===== src/rtl/pipeline_ctrl_pkg.sv =====
// Shared types and defaults for the pipeline sequencing controller.
package pipeline_ctrl_pkg;

   typedef enum logic [1:0] {
      DRAIN    = 2'd0,
      RUN      = 2'd1,
      MEM_WAIT = 2'd2
   } state_t;

   localparam int DEF_DRAIN_CYCLES = 4;
   localparam int DEF_MEM_TIMEOUT  = 16;
   localparam int DEF_CNT_W        = 16;

   localparam logic [4:0] REG_ZERO = 5'd0;

   typedef struct packed {
      logic pc_en;
      logic pc_sel_branch;
      logic ifid_en;
      logic idex_en;
      logic exmem_en;
      logic memwb_en;
      logic ifid_flush;
      logic idex_flush;
      logic exmem_flush;
      logic memwb_flush;
   } ctrl_t;

   // Bit order matches the field order above: pc_en, pc_sel, 4 enables, 4 flushes.
   localparam ctrl_t CTRL_DRAIN    = ctrl_t'(10'b00_1111_1111);
   localparam ctrl_t CTRL_NORMAL   = ctrl_t'(10'b10_1111_0000);
   localparam ctrl_t CTRL_FREEZE   = ctrl_t'(10'b00_0001_0001);
   localparam ctrl_t CTRL_BRANCH   = ctrl_t'(10'b11_1111_1110);
   localparam ctrl_t CTRL_LOAD_USE = ctrl_t'(10'b00_0111_0100);

   // Stage controls when no freeze applies: branch beats load-use.
   function automatic ctrl_t ctrl_release(input logic branch, input logic load_use);
      if (branch)
         return CTRL_BRANCH;
      else if (load_use)
         return CTRL_LOAD_USE;
      else
         return CTRL_NORMAL;
   endfunction

endpackage


===== src/rtl/hazard_detect.sv =====
// Combinational load-use comparator between the ID/EX load and the IF/ID reader.
module hazard_detect
   import pipeline_ctrl_pkg::*;
(
   input  logic [4:0] id_rs,
   input  logic [4:0] id_rt,
   input  logic       id_uses_rt,
   input  logic [4:0] ex_rt,
   input  logic       ex_mem_read,
   output logic       load_use
);

   logic rs_match;
   logic rt_match;

   always_comb begin
      rs_match = (ex_rt == id_rs);
      rt_match = id_uses_rt && (ex_rt == id_rt);
      // $zero is never a real producer, so a load into it cannot hazard.
      load_use = ex_mem_read && (ex_rt != REG_ZERO) && (rs_match || rt_match);
   end

endmodule


===== src/rtl/pipeline_hazard_ctrl.sv =====
// Stage enable/flush sequencing for the 5-stage pipeline: drain, hazards, memory freeze.
//
// state    | meaning
// DRAIN    | post-reset flush of every buffer, PC held, DRAIN_CYCLES long
// RUN      | normal issue; resolves freeze > branch > load-use
// MEM_WAIT | pipeline frozen until dmem_ready or MEM_TIMEOUT
module pipeline_hazard_ctrl
   import pipeline_ctrl_pkg::*;
#(
   parameter int DRAIN_CYCLES = DEF_DRAIN_CYCLES,
   parameter int MEM_TIMEOUT  = DEF_MEM_TIMEOUT,
   parameter int CNT_W        = DEF_CNT_W
) (
   input  logic             CLK,
   input  logic             RST,
   input  logic [4:0]       id_rs,
   input  logic [4:0]       id_rt,
   input  logic             id_uses_rt,
   input  logic [4:0]       ex_rt,
   input  logic             ex_mem_read,
   input  logic             mem_branch_taken,
   input  logic             dmem_req,
   input  logic             dmem_ready,
   output logic             pc_en,
   output logic             pc_sel_branch,
   output logic             ifid_en,
   output logic             idex_en,
   output logic             exmem_en,
   output logic             memwb_en,
   output logic             ifid_flush,
   output logic             idex_flush,
   output logic             exmem_flush,
   output logic             memwb_flush,
   output logic             mem_timeout,
   output logic [CNT_W-1:0] stall_cnt,
   output logic [CNT_W-1:0] flush_cnt
);

   localparam int SEQ_MAX = (DRAIN_CYCLES > MEM_TIMEOUT) ? DRAIN_CYCLES : MEM_TIMEOUT;
   localparam int SEQ_W   = $clog2(SEQ_MAX + 1);

   localparam logic [SEQ_W-1:0] SEQ_ONE     = SEQ_W'(1);
   localparam logic [SEQ_W-1:0] DRAIN_LAST  = SEQ_W'(DRAIN_CYCLES - 1);
   localparam logic [SEQ_W-1:0] TIMEOUT_VAL = SEQ_W'(MEM_TIMEOUT);
   localparam logic [CNT_W-1:0] CNT_ONE     = CNT_W'(1);

   state_t           state_q;
   state_t           state_d;
   logic [SEQ_W-1:0] seq_cnt_q;
   logic [SEQ_W-1:0] seq_cnt_d;

   logic  load_use;
   logic  freeze_req;
   logic  wait_done;
   ctrl_t ctrl;
   logic  stall_inc;
   logic  flush_inc;
   logic  timeout_set;

   hazard_detect u_hazard_detect (
      .id_rs       (id_rs),
      .id_rt       (id_rt),
      .id_uses_rt  (id_uses_rt),
      .ex_rt       (ex_rt),
      .ex_mem_read (ex_mem_read),
      .load_use    (load_use)
   );

   assign freeze_req = dmem_req && !dmem_ready;
   assign wait_done  = dmem_ready || (seq_cnt_q == TIMEOUT_VAL);

   always_ff @(posedge CLK) begin
      if (RST) begin
         state_q   <= DRAIN;
         seq_cnt_q <= '0;
      end else begin
         state_q   <= state_d;
         seq_cnt_q <= seq_cnt_d;
      end
   end

   always_comb begin
      state_d   = state_q;
      seq_cnt_d = seq_cnt_q;
      case (state_q)
         DRAIN: begin
            if (seq_cnt_q == DRAIN_LAST) begin
               state_d   = RUN;
               seq_cnt_d = '0;
            end else begin
               seq_cnt_d = seq_cnt_q + SEQ_ONE;
            end
         end
         RUN: begin
            if (freeze_req) begin
               state_d   = MEM_WAIT;
               seq_cnt_d = SEQ_ONE;
            end
         end
         MEM_WAIT: begin
            if (wait_done) begin
               state_d   = RUN;
               seq_cnt_d = '0;
            end else begin
               seq_cnt_d = seq_cnt_q + SEQ_ONE;
            end
         end
         default: begin
            state_d   = DRAIN;
            seq_cnt_d = '0;
         end
      endcase
   end

   // RST forces drain controls directly so the buffers are cleared before the first edge.
   always_comb begin
      ctrl        = CTRL_DRAIN;
      stall_inc   = 1'b0;
      flush_inc   = 1'b0;
      timeout_set = 1'b0;
      if (!RST) begin
         case (state_q)
            DRAIN: ctrl = CTRL_DRAIN;
            RUN: begin
               if (freeze_req) begin
                  ctrl      = CTRL_FREEZE;
                  stall_inc = 1'b1;
               end else begin
                  ctrl      = ctrl_release(mem_branch_taken, load_use);
                  stall_inc = !mem_branch_taken && load_use;
                  flush_inc = mem_branch_taken;
               end
            end
            MEM_WAIT: begin
               if (!wait_done) begin
                  ctrl      = CTRL_FREEZE;
                  stall_inc = 1'b1;
               end else begin
                  ctrl        = ctrl_release(mem_branch_taken, load_use);
                  stall_inc   = !mem_branch_taken && load_use;
                  flush_inc   = mem_branch_taken;
                  timeout_set = !dmem_ready;
               end
            end
            default: ctrl = CTRL_DRAIN;
         endcase
      end
   end

   assign pc_en         = ctrl.pc_en;
   assign pc_sel_branch = ctrl.pc_sel_branch;
   assign ifid_en       = ctrl.ifid_en;
   assign idex_en       = ctrl.idex_en;
   assign exmem_en      = ctrl.exmem_en;
   assign memwb_en      = ctrl.memwb_en;
   assign ifid_flush    = ctrl.ifid_flush;
   assign idex_flush    = ctrl.idex_flush;
   assign exmem_flush   = ctrl.exmem_flush;
   assign memwb_flush   = ctrl.memwb_flush;

   always_ff @(posedge CLK) begin
      if (RST) begin
         stall_cnt   <= '0;
         flush_cnt   <= '0;
         mem_timeout <= 1'b0;
      end else begin
         if (stall_inc && (stall_cnt != '1))
            stall_cnt <= stall_cnt + CNT_ONE;
         if (flush_inc && (flush_cnt != '1))
            flush_cnt <= flush_cnt + CNT_ONE;
         if (timeout_set)
            mem_timeout <= 1'b1;
      end
   end

endmodule


===== config.mk =====
export PLATFORM = asap7
export DESIGN_NAME = pipeline_hazard_ctrl
export DESIGN_NICKNAME = d
export VERILOG_FILES = /design/src/rtl/pipeline_ctrl_pkg.sv /design/src/rtl/hazard_detect.sv /design/src/rtl/pipeline_hazard_ctrl.sv
export SDC_FILE = /design/constraint.sdc
export NUM_CORES = 1
export LEC_CHECK = 0
export ABC_AREA = 1
export BUFFER_PORTS_ARGS = -buffer_cell BUFx2_ASAP7_75t_R
export CAP_MARGIN = 5
export CORE_AREA = 3 3 13.1 13.3
export CORNER = WC
export CTS_BUF_LIST = BUFx16f_ASAP7_75t_R
export CTS_CLUSTER_SIZE = 10
export DETAILED_ROUTE_END_ITERATION = 8
export DIE_AREA = 0 0 16.1 16.3
export GPL_TIMING_DRIVEN = 0
export PLACE_DENSITY = 0.78
export SETUP_SLACK_MARGIN = 5.0
export SYNTH_ARGS = -nofsm -noshare
export SYNTH_HDL_FRONTEND = slang
export SYNTH_SLANG_ARGS = --single-unit

===== constraint.sdc =====
# times in ps, capacitances in fF
create_clock -name CLK -period 403 [get_ports CLK]
set_clock_uncertainty 10 [all_clocks]
set_input_delay 20.15 -clock CLK [delete_from_list [all_inputs] [get_ports CLK]]
set_output_delay 20.15 -clock CLK [all_outputs]
set_load 1 [all_outputs]

===== asap7_excerpts/config.mk =====
# From asap7/config.mk (excerpt)
# A value set with ?= is a default, which the design's own settings replace.
export DONT_USE_CELLS          = *x1p*_ASAP7* *xp*_ASAP7*
export DONT_USE_CELLS          += SDF* ICG*
export MIN_ROUTING_LAYER       ?= M2
export MIN_CLK_ROUTING_LAYER   ?= M4
export MAX_ROUTING_LAYER       ?= M7

===== asap7_excerpts/tech.lef =====
# From asap7/lef/asap7_tech_1x_201209.lef (excerpt)
LAYER M2
  TYPE ROUTING ;
  DIRECTION HORIZONTAL ;
  WIDTH 0.018 ;
  PITCH 0.045 0.036 ;
END M2
LAYER M3
  TYPE ROUTING ;
  DIRECTION VERTICAL ;
  PITCH 0.036 ;
  WIDTH 0.018 ;
END M3
LAYER M4
  TYPE ROUTING ;
  DIRECTION HORIZONTAL ;
  PITCH 0.048 ;
  WIDTH 0.024 ;
END M4
LAYER M5
  TYPE ROUTING ;
  DIRECTION VERTICAL ;
  PITCH 0.048 ;
  WIDTH 0.024 ;
END M5
LAYER M6
  TYPE ROUTING ;
  DIRECTION HORIZONTAL ;
  PITCH 0.064 ;
  WIDTH 0.032 ;
END M6
LAYER M7
  TYPE ROUTING ;
  DIRECTION VERTICAL ;
  PITCH 0.064 ;
  WIDTH 0.032 ;
  TYPE ROUTING ;
  DIRECTION VERTICAL ;
END M7
# From asap7/lef/asap7sc7p5t_28_R_1x_220121a.lef (excerpt)
SITE asap7sc7p5t
  CLASS CORE ;
  SIZE 0.054 BY 0.270 ;
END asap7sc7p5t

===== asap7_excerpts/setRC.tcl =====
# From asap7/setRC.tcl (excerpt)
# kohm/um and fF/um, for estimates until the routed wires are extracted.
set_layer_rc -layer M2 -resistance 4.62311E-02 -capacitance 1.84542E-01
set_layer_rc -layer M3 -resistance 3.63251E-02 -capacitance 1.53955E-01
set_layer_rc -layer M4 -resistance 2.03083E-02 -capacitance 1.89434E-01
set_layer_rc -layer M5 -resistance 1.93005E-02 -capacitance 1.71593E-01
set_layer_rc -layer M6 -resistance 1.18619E-02 -capacitance 1.76146E-01
set_layer_rc -layer M7 -resistance 1.25311E-02 -capacitance 1.47030E-01
set_wire_rc -signal -resistance 3.23151E-02 -capacitance 1.73323E-01
set_wire_rc -clock -resistance 5.13971E-02 -capacitance 1.44549E-01

===== asap7_excerpts/cells.lib =====
/* Excerpt of the cell library that the flow read, with its values unchanged. Cells: for some kinds
   of gate, the type with the most instances after synthesis of the first run. Some cells of the
   worst setup path after layout of the first run are included. Delay tables are given for some arcs
   of that path, cut to the rows and columns near its slews and loads. All files have the units and
   conditions of the first. Other cells, attributes and tables are omitted. */
/* asap7/lib/NLDM/asap7sc7p5t_AO_RVT_SS_nldm_211120.lib.gz */
library (asap7sc7p5t_AO_RVT_SS_nldm_211120) {
  delay_model : table_lookup;
  capacitive_load_unit (1,ff);
  leakage_power_unit : "1pW";
  time_unit : "1ps";
  voltage_unit : "1V";
  input_threshold_pct_fall : 50;
  input_threshold_pct_rise : 50;
  nom_temperature : 100;
  nom_voltage : 0.63;
  output_threshold_pct_fall : 50;
  output_threshold_pct_rise : 50;
  slew_lower_threshold_pct_fall : 10;
  slew_lower_threshold_pct_rise : 10;
  slew_upper_threshold_pct_fall : 90;
  slew_upper_threshold_pct_rise : 90;
  operating_conditions (PVT_0P63V_100C) {
    process : 1;
    temperature : 100;
    voltage : 0.63;
  }
  lu_table_template (delay_template_7x7_x1) {
    variable_1 : input_net_transition;
    variable_2 : total_output_net_capacitance;
  }
  cell (AOI21x1_ASAP7_75t_R) {
    area : 0.11664;
    pin (Y) {
      direction : output;
      function : "(!A1 * !B) + (!A2 * !B)";
      max_capacitance : 23.04;
      timing () {
        related_pin : "A1";
        timing_sense : negative_unate;
        timing_type : combinational;
        cell_rise (delay_template_7x7_x1) {
          index_1 ("10, 20, 40");
          index_2 ("0.36, 0.72, 1.44, 2.88, 5.76");
          values ( \
            "13.2334, 15.7095, 20.5111, 29.8034, 48.1686", \
            "15.4834, 18.0804, 22.9073, 32.2839, 50.7573", \
            "18.338, 21.5428, 27.2015, 37.0366, 55.6323" \
          );
        }
      }
    }
    pin (A1) {
      direction : input;
      capacitance : 1.02945;
    }
    pin (A2) {
      direction : input;
      capacitance : 0.885352;
    }
    pin (B) {
      direction : input;
      capacitance : 1.06635;
    }
  }
}
/* asap7/lib/NLDM/asap7sc7p5t_INVBUF_RVT_SS_nldm_220122.lib.gz */
library (asap7sc7p5t_INVBUF_RVT_SS_nldm_211120) {
  lu_table_template (delay_template_7x7_x1) {
    variable_1 : input_net_transition;
    variable_2 : total_output_net_capacitance;
  }
  cell (BUFx3_ASAP7_75t_R) {
    area : 0.08748;
    pin (Y) {
      direction : output;
      function : "A";
      max_capacitance : 92.16;
      timing () {
        related_pin : "A";
        timing_sense : positive_unate;
        timing_type : combinational;
        cell_rise (delay_template_7x7_x1) {
          index_1 ("40, 80");
          index_2 ("2.88, 5.76");
          values ( \
            "37.6256, 44.2903", \
            "47.4832, 54.324" \
          );
        }
      }
    }
    pin (A) {
      direction : input;
      capacitance : 0.587707;
    }
  }
  cell (INVx1_ASAP7_75t_R) {
    area : 0.04374;
    leakage_power () {
      value : 707.158;
    }
    pin (Y) {
      direction : output;
      function : "!A";
      max_capacitance : 46.08;
    }
    pin (A) {
      direction : input;
      capacitance : 0.578766;
    }
  }
}
/* asap7/lib/NLDM/asap7sc7p5t_SEQ_RVT_SS_nldm_220123.lib */
library (asap7sc7p5t_SEQ_RVT_SS_nldm_220123) {
  lu_table_template (delay_template_7x7) {
    variable_1 : input_net_transition;
    variable_2 : total_output_net_capacitance;
  }
  cell (DFFHQNx1_ASAP7_75t_R) {
    area : 0.2916;
    leakage_power () {
      value : 3148.24;
    }
    pin (QN) {
      direction : output;
      function : "IQN";
      max_capacitance : 46.08;
      timing () {
        related_pin : "CLK";
        timing_sense : non_unate;
        timing_type : rising_edge;
        cell_fall (delay_template_7x7) {
          index_1 ("10, 20");
          index_2 ("1.44, 2.88");
          values ( \
            "79.0601, 92.1511", \
            "82.6789, 95.7604" \
          );
        }
      }
    }
    pin (CLK) {
      direction : input;
      capacitance : 0.446638;
    }
    pin (D) {
      direction : input;
      capacitance : 0.524726;
    }
    ff (IQN,IQNN) {
      clocked_on : "CLK";
      next_state : "!D";
    }
  }
}
/* asap7/lib/NLDM/asap7sc7p5t_SIMPLE_RVT_SS_nldm_211120.lib.gz */
library (asap7sc7p5t_SIMPLE_RVT_SS_nldm_211120) {
  lu_table_template (delay_template_7x7_x1) {
    variable_1 : input_net_transition;
    variable_2 : total_output_net_capacitance;
  }
  cell (NAND2x1_ASAP7_75t_R) {
    area : 0.08748;
    leakage_power () {
      value : 1019.9;
    }
    pin (Y) {
      direction : output;
      function : "(!A) + (!B)";
      max_capacitance : 46.08;
    }
    pin (A) {
      direction : input;
      capacitance : 0.924899;
    }
    pin (B) {
      direction : input;
      capacitance : 0.924444;
    }
  }
  cell (NAND2x2_ASAP7_75t_R) {
    area : 0.1458;
    pin (Y) {
      direction : output;
      function : "(!A) + (!B)";
      max_capacitance : 92.16;
      timing () {
        related_pin : "A";
        timing_sense : negative_unate;
        timing_type : combinational;
        cell_rise (delay_template_7x7_x1) {
          index_1 ("20, 40");
          index_2 ("2.88, 5.76, 11.52");
          values ( \
            "24.9434, 34.3372, 53.0471", \
            "32.4294, 42.0363, 60.6491" \
          );
        }
        cell_fall (delay_template_7x7_x1) {
          index_1 ("20, 40");
          index_2 ("1.44, 2.88, 5.76, 11.52");
          values ( \
            "14.4931, 17.9546, 24.353, 37.0428", \
            "18.0877, 22.2711, 29.5477, 42.3954" \
          );
        }
      }
    }
    pin (A) {
      direction : input;
      capacitance : 1.79122;
    }
    pin (B) {
      direction : input;
      capacitance : 1.91095;
    }
  }
  cell (NAND3x1_ASAP7_75t_R) {
    area : 0.16038;
    pin (Y) {
      direction : output;
      function : "(!A) + (!B) + (!C)";
      max_capacitance : 46.08;
      timing () {
        related_pin : "A";
        timing_sense : negative_unate;
        timing_type : combinational;
        cell_fall (delay_template_7x7_x1) {
          index_1 ("20, 40");
          index_2 ("0.72, 1.44");
          values ( \
            "14.2021, 17.6987", \
            "17.8964, 22.6275" \
          );
        }
      }
    }
    pin (A) {
      direction : input;
      capacitance : 1.2053;
    }
    pin (B) {
      direction : input;
      capacitance : 1.17111;
    }
    pin (C) {
      direction : input;
      capacitance : 1.11928;
    }
  }
  cell (NOR2x1_ASAP7_75t_R) {
    area : 0.08748;
    pin (Y) {
      direction : output;
      function : "(!A * !B)";
      max_capacitance : 46.08;
      timing () {
        related_pin : "B";
        timing_sense : negative_unate;
        timing_type : combinational;
        cell_fall (delay_template_7x7_x1) {
          index_1 ("10, 20, 40");
          index_2 ("0.72, 1.44, 2.88");
          values ( \
            "11.8605, 15.5936, 22.746", \
            "15.4593, 19.281, 26.4083", \
            "20.5977, 25.8017, 33.9297" \
          );
        }
      }
    }
    pin (A) {
      direction : input;
      capacitance : 0.940205;
    }
    pin (B) {
      direction : input;
      capacitance : 0.955654;
    }
  }
}

* After elaboration in Yosys (flattened, before gate mapping)
Index checks and enable logic that the tools add are counted.
Word-level totals: register bits after elaboration 40, input bits 22, output and inout bits 43
Cells by class: $add $sub $neg 3, eq/ne operators 11, muxes and demuxes 25, reduce and logical (&&, ||, !) cells 14
Operators with widths (count):
- 10-bit 2-to-1 mux | 5
- 16-bit by 1-bit adder with 16-bit output, second input constant | 2
- 16-bit inequality test, second input constant | 2
- 10-bit one-hot mux with 2 select lines | 1
- 5-bit 2-to-1 mux | 3
- 5-bit one-hot mux with 3 select lines | 1
- 5-bit equality test | 2
- 1-bit 2-to-1 mux | 9
- 1-bit logical AND | 7
- 2-bit 2-to-1 mux | 3
- 2-bit inequality test, second input constant | 3
- 2-bit one-hot mux with 3 select lines | 1
- 5-bit by 1-bit adder with 5-bit output, second input constant | 1
- 5-bit by 2-bit equality test with 1-bit output, second input constant | 1
- 5-bit equality test, second input constant | 1
- 5-bit nonzero test | 1
- 1-bit one-hot mux with 2 select lines | 2
- 3-bit AND reduction | 1
- 2-bit by 1-bit equality test with 1-bit output, second input constant | 1
- 2-bit equality test, second input constant | 1
- 1-bit logical NOT | 2
- 2-bit logical NOT | 1
- 1-bit logical OR | 2

* Longest topological paths before layout
Gate-level depths: netlist of the first run.
word-level depth 9, gate-level depth with buffers 11, depth with buffers taken out 10

* Hierarchy
A second synthesis of the first run with hierarchy kept.
Second synthesis, totals: cell total of the unflattened synthesis 353, area, all modules 42.763 µm²
By module, submodules not included:
- pipeline_hazard_ctrl | instances 1, cells an instance 331, area each 39.818 µm², seq. area each 11.664 µm²
- hazard_detect | instances 1, cells an instance 22, area each 2.945 µm², seq. area each 0.000 µm²

* Least setup slack after synthesis of the first run
Ideal clock, no wire load.
path kind register to register, start point reg seq_cnt_q[2], end point reg stall_cnt[15], library setup time 30.0 ps, data arrival time 420.6 ps, required time 363.0 ps, setup slack -57.6 ps, stages on the path, launching flop included 10, clock period less this slack 460.6 ps, path through DFFHQNx1 > NAND2x1 > NOR2x1 > AO21x1 > NAND2x2 > NAND2x2 > AOI21x1 > BUFx6f > NAND3x1 > AOI21x1
On the way: word-level cells in the longest chain between the ends 6
RTL lines:
- start, declared | line pipeline_hazard_ctrl.sv:49 | logic [SEQ_W-1:0] seq_cnt_q;
- start signal, assigned | line pipeline_hazard_ctrl.sv:78 | seq_cnt_q <= seq_cnt_d;
- 5-bit equality test | line pipeline_hazard_ctrl.sv:70 | assign wait_done = dmem_ready || (seq_cnt_q == TIMEOUT_VAL);
- 1-bit logical OR | line pipeline_hazard_ctrl.sv:70
- 1-bit 2-to-1 mux | line pipeline_hazard_ctrl.sv:135 | if (!wait_done) begin
- 1-bit one-hot mux with 2 select lines | line pipeline_hazard_ctrl.sv:122 | case (state_q)
- 1-bit 2-to-1 mux | line pipeline_hazard_ctrl.sv:121 | if (!RST) begin
- 1-bit logical AND | line pipeline_hazard_ctrl.sv:167 | if (stall_inc && (stall_cnt != '1))
- end signal, assigned | line pipeline_hazard_ctrl.sv:168 | stall_cnt <= stall_cnt + CNT_ONE;
- end, declared | line pipeline_hazard_ctrl.sv:35 | output logic [CNT_W-1:0] stall_cnt,
No other way between the ends. A chain may end at the register's enable or synchronous reset.

* Worst setup path in the final report of the first run
start point reg seq_cnt_q[2], end point reg stall_cnt[2]
The elaborated chain is that of the path after synthesis.

* Use of the excerpt's cells after synthesis of the first run
Cells by type:
- INVx1 | count 41, total area 1.793 µm²
- DFFHQNx1 | count 40, total area 11.664 µm²
- NAND2x1 | count 38, total area 3.324 µm²
- AOI21x1 | count 37, total area 4.316 µm²
- NOR2x1 | count 23, total area 2.012 µm²
- NAND3x1 | count 22, total area 3.528 µm²
- NAND2x2 | count 3, total area 0.437 µm²
- BUFx3 | count 1, total area 0.087 µm²
- other types (23) | count 148, total area 17.569 µm²
- all cells | count 353, total area 44.731 µm²

* Worst setup path after layout of the first run, arc by arc
Loads are pin plus wire capacitance. Wire resistance can move a delay away from a plain table lookup.
Launch: path kind register to register, clock arrival at the launching flip-flop 56.0 ps
Arc by arc:
- DFFHQNx1 | timing arc CLK->QN, edge in and out rise->fall, wire delay to the input 0.0 ps, input transition 15.3 ps, load capacitance 1.59 fF, arc delay 82.3 ps
- NAND2x1 | timing arc A->Y, edge in and out fall->rise, wire delay to the input 0.1 ps, input transition 41.7 ps, load capacitance 1.56 fF, arc delay 33.8 ps
- NOR2x1 | timing arc B->Y, edge in and out rise->fall, wire delay to the input 0.1 ps, input transition 37.8 ps, load capacitance 0.70 fF, arc delay 19.9 ps
- AO21x2 | timing arc A2->Y, edge in and out fall->fall, wire delay to the input 0.1 ps, input transition 24.8 ps, load capacitance 2.39 fF, arc delay 44.7 ps
- NAND2x2 | timing arc A->Y, edge in and out fall->rise, wire delay to the input 0.3 ps, input transition 22.9 ps, load capacitance 3.55 fF, arc delay 28.2 ps
- NAND2x2 | timing arc A->Y, edge in and out rise->fall, wire delay to the input 0.2 ps, input transition 36.6 ps, load capacitance 5.44 fF, arc delay 27.5 ps
- BUFx6f | timing arc A->Y, edge in and out fall->fall, wire delay to the input 0.9 ps, input transition 33.7 ps, load capacitance 3.39 fF, arc delay 34.1 ps
- AOI21x1 | timing arc A1->Y, edge in and out fall->rise, wire delay to the input 0.3 ps, input transition 13.5 ps, load capacitance 4.69 fF, arc delay 41.7 ps
- BUFx3 | timing arc A->Y, edge in and out rise->rise, wire delay to the input 1.1 ps, input transition 78.7 ps, load capacitance 5.56 fF, arc delay 53.3 ps
- NAND3x1 | timing arc A->Y, edge in and out rise->fall, wire delay to the input 0.7 ps, input transition 34.7 ps, load capacitance 1.09 fF, arc delay 19.1 ps
- AOI21x1 | timing arc A1->Y, edge in and out fall->rise, wire delay to the input 0.1 ps, input transition 22.6 ps, load capacitance 0.61 fF, arc delay 17.7 ps
End of the path: data arrival time 462.1 ps, required time 424.3 ps, setup slack -37.8 ps

==> results.py, run 1 <==
metrics = {
    "global_route": {
        "grt_pass1_vias": 3116,
        "grt.m4_usage_pct": 1.883,
        "global_route.usage.total_pct": 4.595,
        "overflow": 0,
        "maximum_number_of_pins_on_one_net_before_global_route_repair": 13,
        "use_m3_pct": 9.359,
        "grt_most_used_layer": "M3",
        "first_pass_grt_wire_length_mm": 1.554,
        "grtUsagem2_pct": 8.658,
    },
    "cells_and_area": {
        "final_core_util_pct": 58.63,
        "final_common_cell": "BUFx2_ASAP7_75t_R",
        "syn2layout_area_growth_pct": 31.52,
        "most-common-layout-cells": "BUFx2_ASAP7_75t_R (91), DFFHQNx1_ASAP7_75t_R (40), INVx1_ASAP7_75t_R (38)",
        "fillers": 484,
        "post_layout_nonfiller_instances": 540,
        "diodes": 0,
        "nNetsFinal": 487,
        "drive_gt1_share_pct": 47.00,
    },
    "power_and_ir_drop": {
        "pwr-share-clk_pct": 29.1,
        "sw_frac_of_total_pct": 32.62,
        "cellLeakagePower_nw": 842.9,
        "p_sw_uw": 121.0,
        "vdd_ir_drop_max_v": 0.003218,
        "power.total_uw": 370.9,
        "combinationalPowerShare_pct": 41.2,
        "power_report.internal_total_uw": 249.1,
        "p_per_area_nw_per_um2": 6305,
        "pwr-share-seq_pct": 29.7,
    },
    "detailed_routing": {
        "route.antenna.remaining_nets": 0,
        "drt_iter0_markers": 53,
        "postRouteWirelength_mm": 1.036,
        "avg_wl_per_cell_um": 1.919,
        "detail_route.first_pass.iterations": 4,
        "drcViolationCount": 0,
        "detail_route.vias_per_cell": 6.100,
        "vias": 3294,
    },
    "setup_path": {
        "crit_path_top_delay_cell": "DFFHQNx1_ASAP7_75t_R",
        "beginning_of_the_worst_register_to_register_path": "seq_cnt_q[2]$_SDFFE_PP0P_",
        "critPathLaunchType": "flip-flop",
        "crit_path_end_kind": "flip-flop",
        "cp_data_arrival_time_ps": 462,
        "worstPathCellList": "NAND2x1 > NOR2x1 > AO21x2 > NAND2x2 > NAND2x2 > BUFx6f > AOI21x1 > BUFx3 > NAND3x1 > AOI21x1",
        "worst_setup_path_startpoint": "seq_cnt_q[2]$_SDFFE_PP0P_",
        "setup.worst_path.class": "flip-flop to flip-flop",
        "cp.buffers_inverters": 2,
        "worstPathMaxFanout": 5,
        "critPathTopFamily": "simple AND/OR/NAND/NOR gates",
        "worst_ep_required_time_ps": 424,
        "worst_path_largest_cell_delay_ps": 82,
    },
    "die": {
        "design.portCount": 65,
        "core.rowCount": 37,
        "die_w_um": 16.10,
        "dieArea_um2": 262.4,
        "design.core.area_um2": 100.3,
        "initial_utilization_pct": 44.58,
        "fp.dieH_um": 16.30,
    },
    "synthesis": {
        "yosys_register_bits": 40,
        "synth.lib_cells_used.distinct": 31,
        "synth_top_area_share_pct": 26.08,
        "syn_area_per_cell_um2": 0.1267,
        "synth_fp_nets": 375,
        "yosys.area.top_type": "DFFHQNx1_ASAP7_75t_R",
        "synthTopCellsByArea": "DFFHQNx1_ASAP7_75t_R (26%), AOI21x1_ASAP7_75t_R (9.6%), OAI21x1_ASAP7_75t_R (9.4%), XOR2x2_ASAP7_75t_R (8.6%), NAND3x1_ASAP7_75t_R (7.9%)",
        "synthesized_instance_count": 353,
        "ys_warn_count": 1,
        "synth_area_um2": 44.73,
        "synth.yosys.seq_area_share_pct": 26.08,
    },
    "clock_tree": {
        "cts-root-to-sink-buffers": 2,
        "cts_sinks": 40,
        "clkTransAtPathRegs_ps": 16,
        "clock_latency_on_the_worst_skew_pair_ps": 57,
        "clock_tree.htree_level_count": 2,
        "clock-root-buffer": "BUFx16f_ASAP7_75t_R",
        "cts_made_buffers": 5,
        "cts_tree": "done",
    },
    "min_path": {
        "worst_hold_path_type": "input pin to flip-flop",
        "min-delay-start": "RST",
    },
    "outcome": {
        "failing_checks": "negative setup slack",
        "status": "finished, violations left",
    },
    "place": {
        "place.detailed.hpwl_um": 784.8,
        "gpl_congestion": 0.5516,
        "port_buffers": 62,
        "place.detailed.instances": 489,
    },
    "sta": {
        "hold_viol_final": 0,
        "max_slew_margin_pct": 67.89,
        "worst_slack_ps": -37.81,
        "final_max_slew_viol_count": 0,
        "worstMarginPinSlew_ps": 102.8,
        "fmax_mhz": 2269,
        "grt_setup_unrepaired": "true",
        "period_minus_slack_ps": 440.8,
        "timing.final.setup_violations": 39,
        "final_min_period_over_clock_period_pct": 109.4,
    },
    "run": {
        "maxCapViolations": 0,
    },
}
cell families (layout without fill, tap and decap cells):
logic type	Yosys count	count (layout)	share of synthesized area, %
AO/OA/AOI/OAI	84	84	21.35
XOR/XNOR	34	34	12.19
buffers and inverters	73	186	10.23
flip-flops	40	40	26.08
other	1	1	0.09778
AND/OR/NAND/NOR	121	121	30.05
flip-flops by register name, indices dropped and copies added (netlist names):
| signal | count |
|---|---|
| flush_cnt | 16 |
| seq_cnt_q | 5 |
| stall_cnt | 16 |
| state_q | 2 |
| mem_timeout | 1 |
routing by layer:
metal,share of wire [%],wire length (um),up-vias
M1,-,-,1340
M6,0,0,0
M2,34,349,1768
M7,0,0,-
M3,50,519,132
M5,8.2,85,0
M4,7.8,81,54
power groups by stage:
stage               clock network, mW  logic, mW  registers, mW
detailed placement                  0      0.110          0.113
global placement                    0      0.109          0.113
CTS                             0.108      0.139          0.110
finish                          0.108      0.153          0.110
floorplan                           0     0.0880          0.113
global route                    0.112      0.159          0.110
final timing paths:
kind                                      to  slack [ps]  cells past startpoint
hold / removal    stall_cnt[15]$_SDFFE_PP0P_           9                      3
hold reg to reg   stall_cnt[15]$_SDFFE_PP0P_          68                      1
setup reg to reg   stall_cnt[2]$_SDFFE_PP0P_         -38                     10
setup / recovery   stall_cnt[2]$_SDFFE_PP0P_         -38                     10
synthesized netlist by cell type (all sizes together):
| master | instances |
|---|---|
| BUF | 18 |
| AND4 | 3 |
| OAI21 | 36 |
| NOR3 | 5 |
| AND2 | 3 |
| TIEHI | 1 |
| AO21 | 7 |
| OR3 | 7 |
| NOR2 | 26 |
| AOI21 | 37 |
| NAND3 | 23 |
| INV | 55 |
| XNOR2 | 10 |
| AND3 | 11 |
| XOR2 | 24 |
| OA211 | 1 |
| OA21 | 3 |
| DFFHQN | 40 |
| OR2 | 1 |
| NAND2 | 41 |
| OR4 | 1 |
cell type report:
cell class | count | area, um2 | share of cell area [%]
flip-flops and latches | 40 | 11.66 | 19.83
clock inverters | 3 | 0.1895 | 0.3222
plain buffers | 18 | 2.114 | 3.594
clock buffers | 5 | 1.604 | 2.726
repair buffers | 105 | 8.515 | 14.47
inverters | 55 | 2.741 | 4.659
tie cells | 1 | 0.04374 | 0.07435
well taps | 74 | 2.158 | 3.668
multi-input cells | 239 | 29.80 | 50.66
repair_timing:
item,in CTS,in global routing
pin swaps,18,6
endpoints found under the hold margin,2,0
endpoints found under the setup margin,41,42
gates cloned,1,1
gates resized for setup,33,19
hold buffers,2,0
setup buffers,32,7
metrics by stage:
step                setup WS (ps)  hold slack [ps]  TNS, ps  area, um2
global route               -49.37            10.53    -1381      58.83
floorplan                  -48.04            31.42    -1043      45.18
global placement           -84.31            47.32    -2181      51.86
finish                     -37.81            8.725   -883.6      58.83
CTS                        -28.07            10.15   -807.8      57.20
detailed placement         -88.10            48.29    -2318      51.86
worst reg2reg max path, delay by kind of cell (launching register included):
kind | cells | stage delay, ps
AOI/OAI and AO/OA | 3 | 105
buffers and inverters | 2 | 89
DFF | 1 | 82
and+or+nand+nor | 5 | 130
(Power assumes the default switching activity.)
==> run 2, diff against run 1 <==
BUFFER_PORTS_ARGS = -buffer_cell BUFx4_ASAP7_75t_R   (was -buffer_cell BUFx2_ASAP7_75t_R)
CTS_BUF_LIST = BUFx4_ASAP7_75t_R   (was BUFx16f_ASAP7_75t_R)
PLACE_DENSITY = 0.7   (was 0.78)
==> run 2 against run 1 <==
Effect of this change:
- the flow still finishes with violations (negative setup slack)
- critical endpoint is now flush_cnt[8]$_SDFFE_PP0P_
- core utilization rose by 1.6 points
- worst hold slack got worse by 3.1 ps
- largest power group unchanged
- sequential power barely moved
- via count fell by 0.33%
==> results.py, run 2 (synthesis results as in run 1) <==
metrics = {
    "detailed_routing": {
        "drcViolationCount": 0,
        "detail_route.vias_per_cell": 6.024,
        "postRouteWirelength_mm": 1.013,
        "avg_wl_per_cell_um": 1.859,
        "vias": 3283,
        "detail_route.first_pass.iterations": 4,
        "drt_iter0_markers": 93,
        "route.antenna.remaining_nets": 0,
    },
    "cells_and_area": {
        "most-common-layout-cells": "BUFx4_ASAP7_75t_R (60), DFFHQNx1_ASAP7_75t_R (40), INVx1_ASAP7_75t_R (38), BUFx2_ASAP7_75t_R (38), AOI21x1_ASAP7_75t_R (37)",
        "final_core_util_pct": 60.23,
        "fillers": 526,
        "nNetsFinal": 492,
        "syn2layout_area_growth_pct": 35.11,
        "reg.largest.list": "flush_cnt: 16 flops, stall_cnt: 16 flops, seq_cnt_q: 5 flops",
        "design_area_um2": 60.43,
        "diodes": 0,
        "drive_gt1_share_pct": 47.13,
        "final_common_cell": "BUFx4_ASAP7_75t_R",
    },
    "global_route": {
        "first_pass_grt_wire_length_mm": 1.603,
        "maximum_number_of_pins_on_one_net_before_global_route_repair": 13,
        "global_route.usage.total_pct": 4.646,
        "grt_pass1_vias": 3225,
        "overflow": 0,
    },
    "die": {
        "fp.dieH_um": 16.30,
        "dieArea_um2": 262.4,
        "design.portCount": 65,
        "die_w_um": 16.10,
        "design.core.area_um2": 100.3,
        "initial_utilization_pct": 44.58,
        "core.rowCount": 37,
    },
    "clock_tree": {
        "clock_latency_on_the_worst_skew_pair_ps": 83,
        "cts_made_buffers": 5,
        "cts_tree": "done",
        "clock-root-buffer": "BUFx4_ASAP7_75t_R",
        "clock_tree.htree_level_count": 2,
        "cts-root-to-sink-buffers": 2,
        "clkTransAtPathRegs_ps": 39,
        "cts_sinks": 40,
    },
    "place": {
        "place.detailed.hpwl_um": 781.7,
        "dpl_cell_area_um2": 53.67,
        "gpl_congestion": 0.5342,
        "port_buffers": 62,
    },
    "min_path": {
        "worst_hold_path_type": "input pin to flip-flop",
    },
    "run": {
        "maxCapViolations": 0,
    },
    "sta": {
        "fmax_mhz": 2106,
        "final_max_slew_viol_count": 0,
        "worstMarginPinSlew_ps": 103.5,
        "max_slew_margin_pct": 67.66,
        "final_min_period_over_clock_period_pct": 117.8,
        "timing.final.setup_violations": 42,
        "period_minus_slack_ps": 474.9,
        "hold_viol_final": 0,
        "worst_slack_ps": -71.88,
        "grt_setup_unrepaired": "true",
    },
    "setup_path": {
        "worstPathMaxFanout": 5,
        "worst_ep_required_time_ps": 452,
        "critPathLaunchType": "flip-flop",
        "cp_data_arrival_time_ps": 524,
        "crit_path_end_kind": "flip-flop",
        "setup.worst_path.class": "flip-flop to flip-flop",
    },
    "power_and_ir_drop": {
        "power_report.internal_total_uw": 208.8,
        "p_per_area_nw_per_um2": 5323,
        "pwr-share-clk_pct": 16.6,
        "p_sw_uw": 111.9,
        "combinationalPowerShare_pct": 49.6,
        "cellLeakagePower_nw": 939.6,
        "sw_frac_of_total_pct": 34.80,
        "vdd_ir_drop_max_v": 0.002258,
        "pwr-share-seq_pct": 33.7,
    },
    "outcome": {
        "status": "finished, violations left",
        "failing_checks": "negative setup slack",
    },
}
==> run 2: cell types whose count changed in the layout (fill, tap and decap cells not counted), sizes merged <==
cell	previous run	this run
INV	58	57
BUF	128	134
==> run 2: cell type report <==
class	count	area, um2	share of cell area, %
Clock inverter	2	0.1312	0.2171
Buffer	18	2.231	3.691
Tie cell	1	0.04374	0.07238
Clock buffer	6	0.6124	1.013
Timing Repair Buffer	110	11.24	18.60
Tap cell	74	2.158	3.571
Sequential cell	40	11.66	19.30
Multi-Input combinational cell	239	29.61	49.00
Inverter	55	2.741	4.536
==> run 2: timing repair <==
item / CTS / global route
gates cloned: 2 / 1
endpoints found under the hold margin: 2 / 0
hold buffers: 4 / 0
setup endpoints to repair: 41 / 42
resized for setup: 57 / 12
pin swaps: 17 / 11
setup buffers: 34 / 11
==> run 2: metrics by stage <==
| stage | instances | TNS (ps) | worst slack, ps | total power [mW] | hold WS [ps] |
|---|---|---|---|---|---|
| 2_1_floorplan | 353 | -1043 | -48.04 | 0.2009 | 31.42 |
| 3_3_place_gp | 489 | -2326 | -86.67 | 0.2291 | 50.17 |
| 3_5_place_dp | 489 | -2292 | -87.82 | 0.2292 | 50.48 |
| 4_1_cts | 537 | -1612 | -63.78 | 0.3156 | 5.352 |
| 5_1_grt | 545 | -2552 | -86.17 | 0.3329 | 8.147 |
| 6_report | 545 | -1841 | -71.88 | 0.3217 | 5.622 |
==> run 2: per-layer routing <==
layer	track usage, %	vias to the layer above	routed length [um]
M1	-	1350	-
M2	9.050	1742	355
M3	9.201	133	487
M4	1.986	58	83
M5	2.445	0	86
M6	0	0	0
M7	0	-	0
==> run 2: worst max-delay path, cell delays in order, from the launching register on <==
cell	delay (ps)
DFFHQNx1_ASAP7_75t_R	104
INVx1_ASAP7_75t_R	32
NOR2x1_ASAP7_75t_R	37
NAND2x2_ASAP7_75t_R	26
BUFx3_ASAP7_75t_R	33
AOI21x1_ASAP7_75t_R	31
NAND2x2_ASAP7_75t_R	24
BUFx6f_ASAP7_75t_R	33
NOR2x2_ASAP7_75t_R	23
BUFx6f_ASAP7_75t_R	33
BUFx12f_ASAP7_75t_R	27
OAI21x1_ASAP7_75t_R	18
AOI21x1_ASAP7_75t_R	18
==> run 2: path summary, 6_finish.rpt <==
path	depth (start not counted)	start	end	slack (ps)
min reg2reg	1	stall_cnt[15]$_SDFFE_PP0P_	stall_cnt[15]$_SDFFE_PP0P_	69
max	12	state_q[0]$_SDFFE_PP0P_	flush_cnt[8]$_SDFFE_PP0P_	-72
max reg2reg	12	state_q[0]$_SDFFE_PP0P_	flush_cnt[8]$_SDFFE_PP0P_	-72
min	4	RST	stall_cnt[15]$_SDFFE_PP0P_	6
==> run 2: power groups by stage <==
stage | logic (mW) | clock network, mW | registers [mW]
after detailed placement | 0.116 | 0 | 0.113
after CTS | 0.153 | 0.0544 | 0.108
final | 0.160 | 0.0535 | 0.109
after global routing | 0.167 | 0.0572 | 0.109
after global placement | 0.116 | 0 | 0.113
after floorplan | 0.0880 | 0 | 0.113
==> run 3, diff against run 2 <==
--- a/config.mk
+++ b/config.mk
@@ -17,2 +17,3 @@
 export GPL_TIMING_DRIVEN = 0
+export HOLD_SLACK_MARGIN = 2.0
 export PLACE_DENSITY = 0.7
--- a/constraint.sdc
+++ b/constraint.sdc
@@ -5,2 +5,2 @@
 set_output_delay 20.15 -clock CLK [all_outputs]
-set_load 1 [all_outputs]
+set_load 2 [all_outputs]
==> run 3 against run 2 <==
Effect of this change:
- the run still ends with negative setup slack unresolved
- fmax rose by 2.5%
- critical path type unchanged
- register-to-register slack improved by 12 ps
- highest routed layer unchanged
- largest power group unchanged
- worst setup slack gained 12 ps
- sequential cell count is the same
- clock power rose by 3%
- first-iteration DRC count shrank 25%
- critical endpoint unchanged
==> results.py, run 3 (synthesis results as in run 1) <==
metrics = {
    "cells_and_area": {
        "final_common_cell": "BUFx4_ASAP7_75t_R",
        "nNetsFinal": 498,
        "final_core_util_pct": 60.27,
        "most-common-layout-cells": "BUFx4_ASAP7_75t_R (61), BUFx2_ASAP7_75t_R (43), DFFHQNx1_ASAP7_75t_R (40)",
        "reg.largest.list": "flush_cnt: 16 flops, stall_cnt: 16 flops, seq_cnt_q: 5 flops",
        "diodes": 0,
        "syn2layout_area_growth_pct": 35.20,
        "design_area_um2": 60.48,
        "drive_gt1_share_pct": 47.59,
    },
    "power_and_ir_drop": {
        "p_per_area_nw_per_um2": 5592,
        "cellLeakagePower_nw": 936.0,
        "vdd_ir_drop_max_v": 0.002647,
        "power.total_uw": 338.2,
    },
    "place": {
        "place.detailed.hpwl_um": 778.4,
        "port_buffers": 62,
        "dpl_cell_area_um2": 53.73,
        "gpl_congestion": 0.5335,
    },
    "global_route": {
        "first_pass_grt_wire_length_mm": 1.585,
        "maximum_number_of_pins_on_one_net_before_global_route_repair": 12,
        "grt_pass1_vias": 3212,
        "global_route.usage.total_pct": 4.621,
        "overflow": 0,
    },
    "setup_path": {
        "worstPathMaxFanout": 5,
        "rrSetupSlack_ps": -60,
        "crit_path_end_kind": "flip-flop",
        "critPathLaunchType": "flip-flop",
        "beginning_of_the_worst_register_to_register_path": "state_q[1]$_SDFFE_PP0P_",
        "r2r_cells": 13,
        "setup.worst_path.class": "flip-flop to flip-flop",
        "cp_data_arrival_time_ps": 513,
        "critical_path.reg2reg.endpoint": "flush_cnt[8]$_SDFFE_PP0P_",
        "worst_ep_required_time_ps": 453,
    },
    "die": {
        "die_w_um": 16.10,
        "core.rowCount": 37,
        "design.core.area_um2": 100.3,
        "dieArea_um2": 262.4,
        "fp.dieH_um": 16.30,
        "initial_utilization_pct": 44.58,
        "design.portCount": 65,
    },
    "clock_tree": {
        "cts_made_buffers": 5,
        "clock_latency_on_the_worst_skew_pair_ps": 81,
        "cts-root-to-sink-buffers": 2,
        "cts_tree": "done",
        "clock_tree.htree_level_count": 2,
        "clock-root-buffer": "BUFx4_ASAP7_75t_R",
        "clkTransAtPathRegs_ps": 36,
        "cts_sinks": 40,
    },
    "sta": {
        "setup_total_negative_slack_ps": -1762,
        "final_max_slew_viol_count": 0,
        "final_min_period_over_clock_period_pct": 114.9,
        "hold_ws_ps": 7.120,
        "period_minus_slack_ps": 463.2,
        "timing.final.setup_violations": 40,
        "max_slew_margin_pct": 67.65,
        "grt_setup_unrepaired": "true",
        "worstMarginPinSlew_ps": 103.5,
        "fmax_mhz": 2159,
        "worst_slack_ps": -60.24,
        "hold_viol_final": 0,
    },
    "min_path": {
        "min-delay-start": "RST",
        "hold-path-cell-count": 4,
        "worst_hold_path_type": "input pin to flip-flop",
        "min_to": "stall_cnt[15]$_SDFFE_PP0P_",
    },
    "run": {
        "maxCapViolations": 0,
    },
    "detailed_routing": {
        "detail_route.vias_per_cell": 6.047,
        "avg_wl_per_cell_um": 1.824,
        "detail_route.first_pass.iterations": 2,
        "vias": 3332,
        "drt_iter0_markers": 70,
        "route.antenna.remaining_nets": 0,
        "drcViolationCount": 0,
        "postRouteWirelength_mm": 1.005,
    },
    "outcome": {
        "status": "finished, violations left",
        "failing_checks": "negative setup slack",
    },
}
-- run 3: critical path: stages, from the launching register on --
cell and delay [ps]:
DFFHQNx1_ASAP7_75t_R 95, INVx3_ASAP7_75t_R 20, NOR2x2_ASAP7_75t_R 22, INVx2_ASAP7_75t_R 16
AOI21x1_ASAP7_75t_R 34, INVx4_ASAP7_75t_R 20, BUFx6f_ASAP7_75t_R 28, AOI21x1_ASAP7_75t_R 29
NAND2x2_ASAP7_75t_R 24, BUFx6f_ASAP7_75t_R 34, NOR2x2_ASAP7_75t_R 27, BUFx6f_ASAP7_75t_R 41
OAI21x1_ASAP7_75t_R 21, AOI21x1_ASAP7_75t_R 18
-- run 3: repair_timing --
item | 4_1_cts | 5_1_grt
hold endpoints to repair | 2 | 0
hold buffers | 4 | 0
setup endpoints to repair | 41 | 42
pin swaps | 18 | 5
resized for setup | 50 | 8
gates cloned | 3 | 0
setup buffers | 41 | 7
-- run 3: area by class of cell --
class / instances / area, um2
plain buffers: 18 / 1.997
clock buffers: 7 / 0.7144
clock inverters: 1 / 0.05832
fillers: 521 / 39.86
inverters: 55 / 2.756
multi-input cells: 239 / 29.42
flip-flops and latches: 40 / 11.66
well taps: 74 / 2.158
tie cells: 1 / 0.04374
repair buffers: 116 / 11.66
-- run 3: how the worst max path moves through the flow --
| stage | from | end | depth (start not counted) |
|---|---|---|---|
| 6_report | state_q[1]$_SDFFE_PP0P_ | flush_cnt[8]$_SDFFE_PP0P_ | 13 |
| 5_1_grt | seq_cnt_q[2]$_SDFFE_PP0P_ | idex_flush | 8 |
| 4_1_cts | seq_cnt_q[2]$_SDFFE_PP0P_ | idex_flush | 8 |
| 3_5_place_dp | state_q[1]$_SDFFE_PP0P_ | flush_cnt[8]$_SDFFE_PP0P_ | 11 |
| 3_3_place_gp | state_q[1]$_SDFFE_PP0P_ | flush_cnt[8]$_SDFFE_PP0P_ | 11 |
| 2_1_floorplan | state_q[1]$_SDFFE_PP0P_ | stall_cnt[4]$_SDFFE_PP0P_ | 11 |
-- run 3: per-layer routing --
layer	global-route usage, %	up-vias	wire (um)
M4	1.588	53	76
M7	0	-	0
M1	-	1364	-
M3	9.258	158	491
M5	2.505	0	80
M2	9.161	1757	355
M6	0	0	0
-- run 3: power by group --
| group | internal [mW] | switching [mW] |
|---|---|---|
| clock | 0.0249 | 0.0303 |
| sequential | 0.104 | 0.00467 |
| combinational | 0.0924 | 0.0813 |
| total | 0.221 | 0.116 |
-- run 3: stage by stage --
stage | instances | worst slack (ps)
floorplan | 353 | -49.36
global placement | 489 | -87.81
detailed placement | 489 | -89.61
CTS | 545 | -56.93
global route | 551 | -77.34
finish | 551 | -60.24
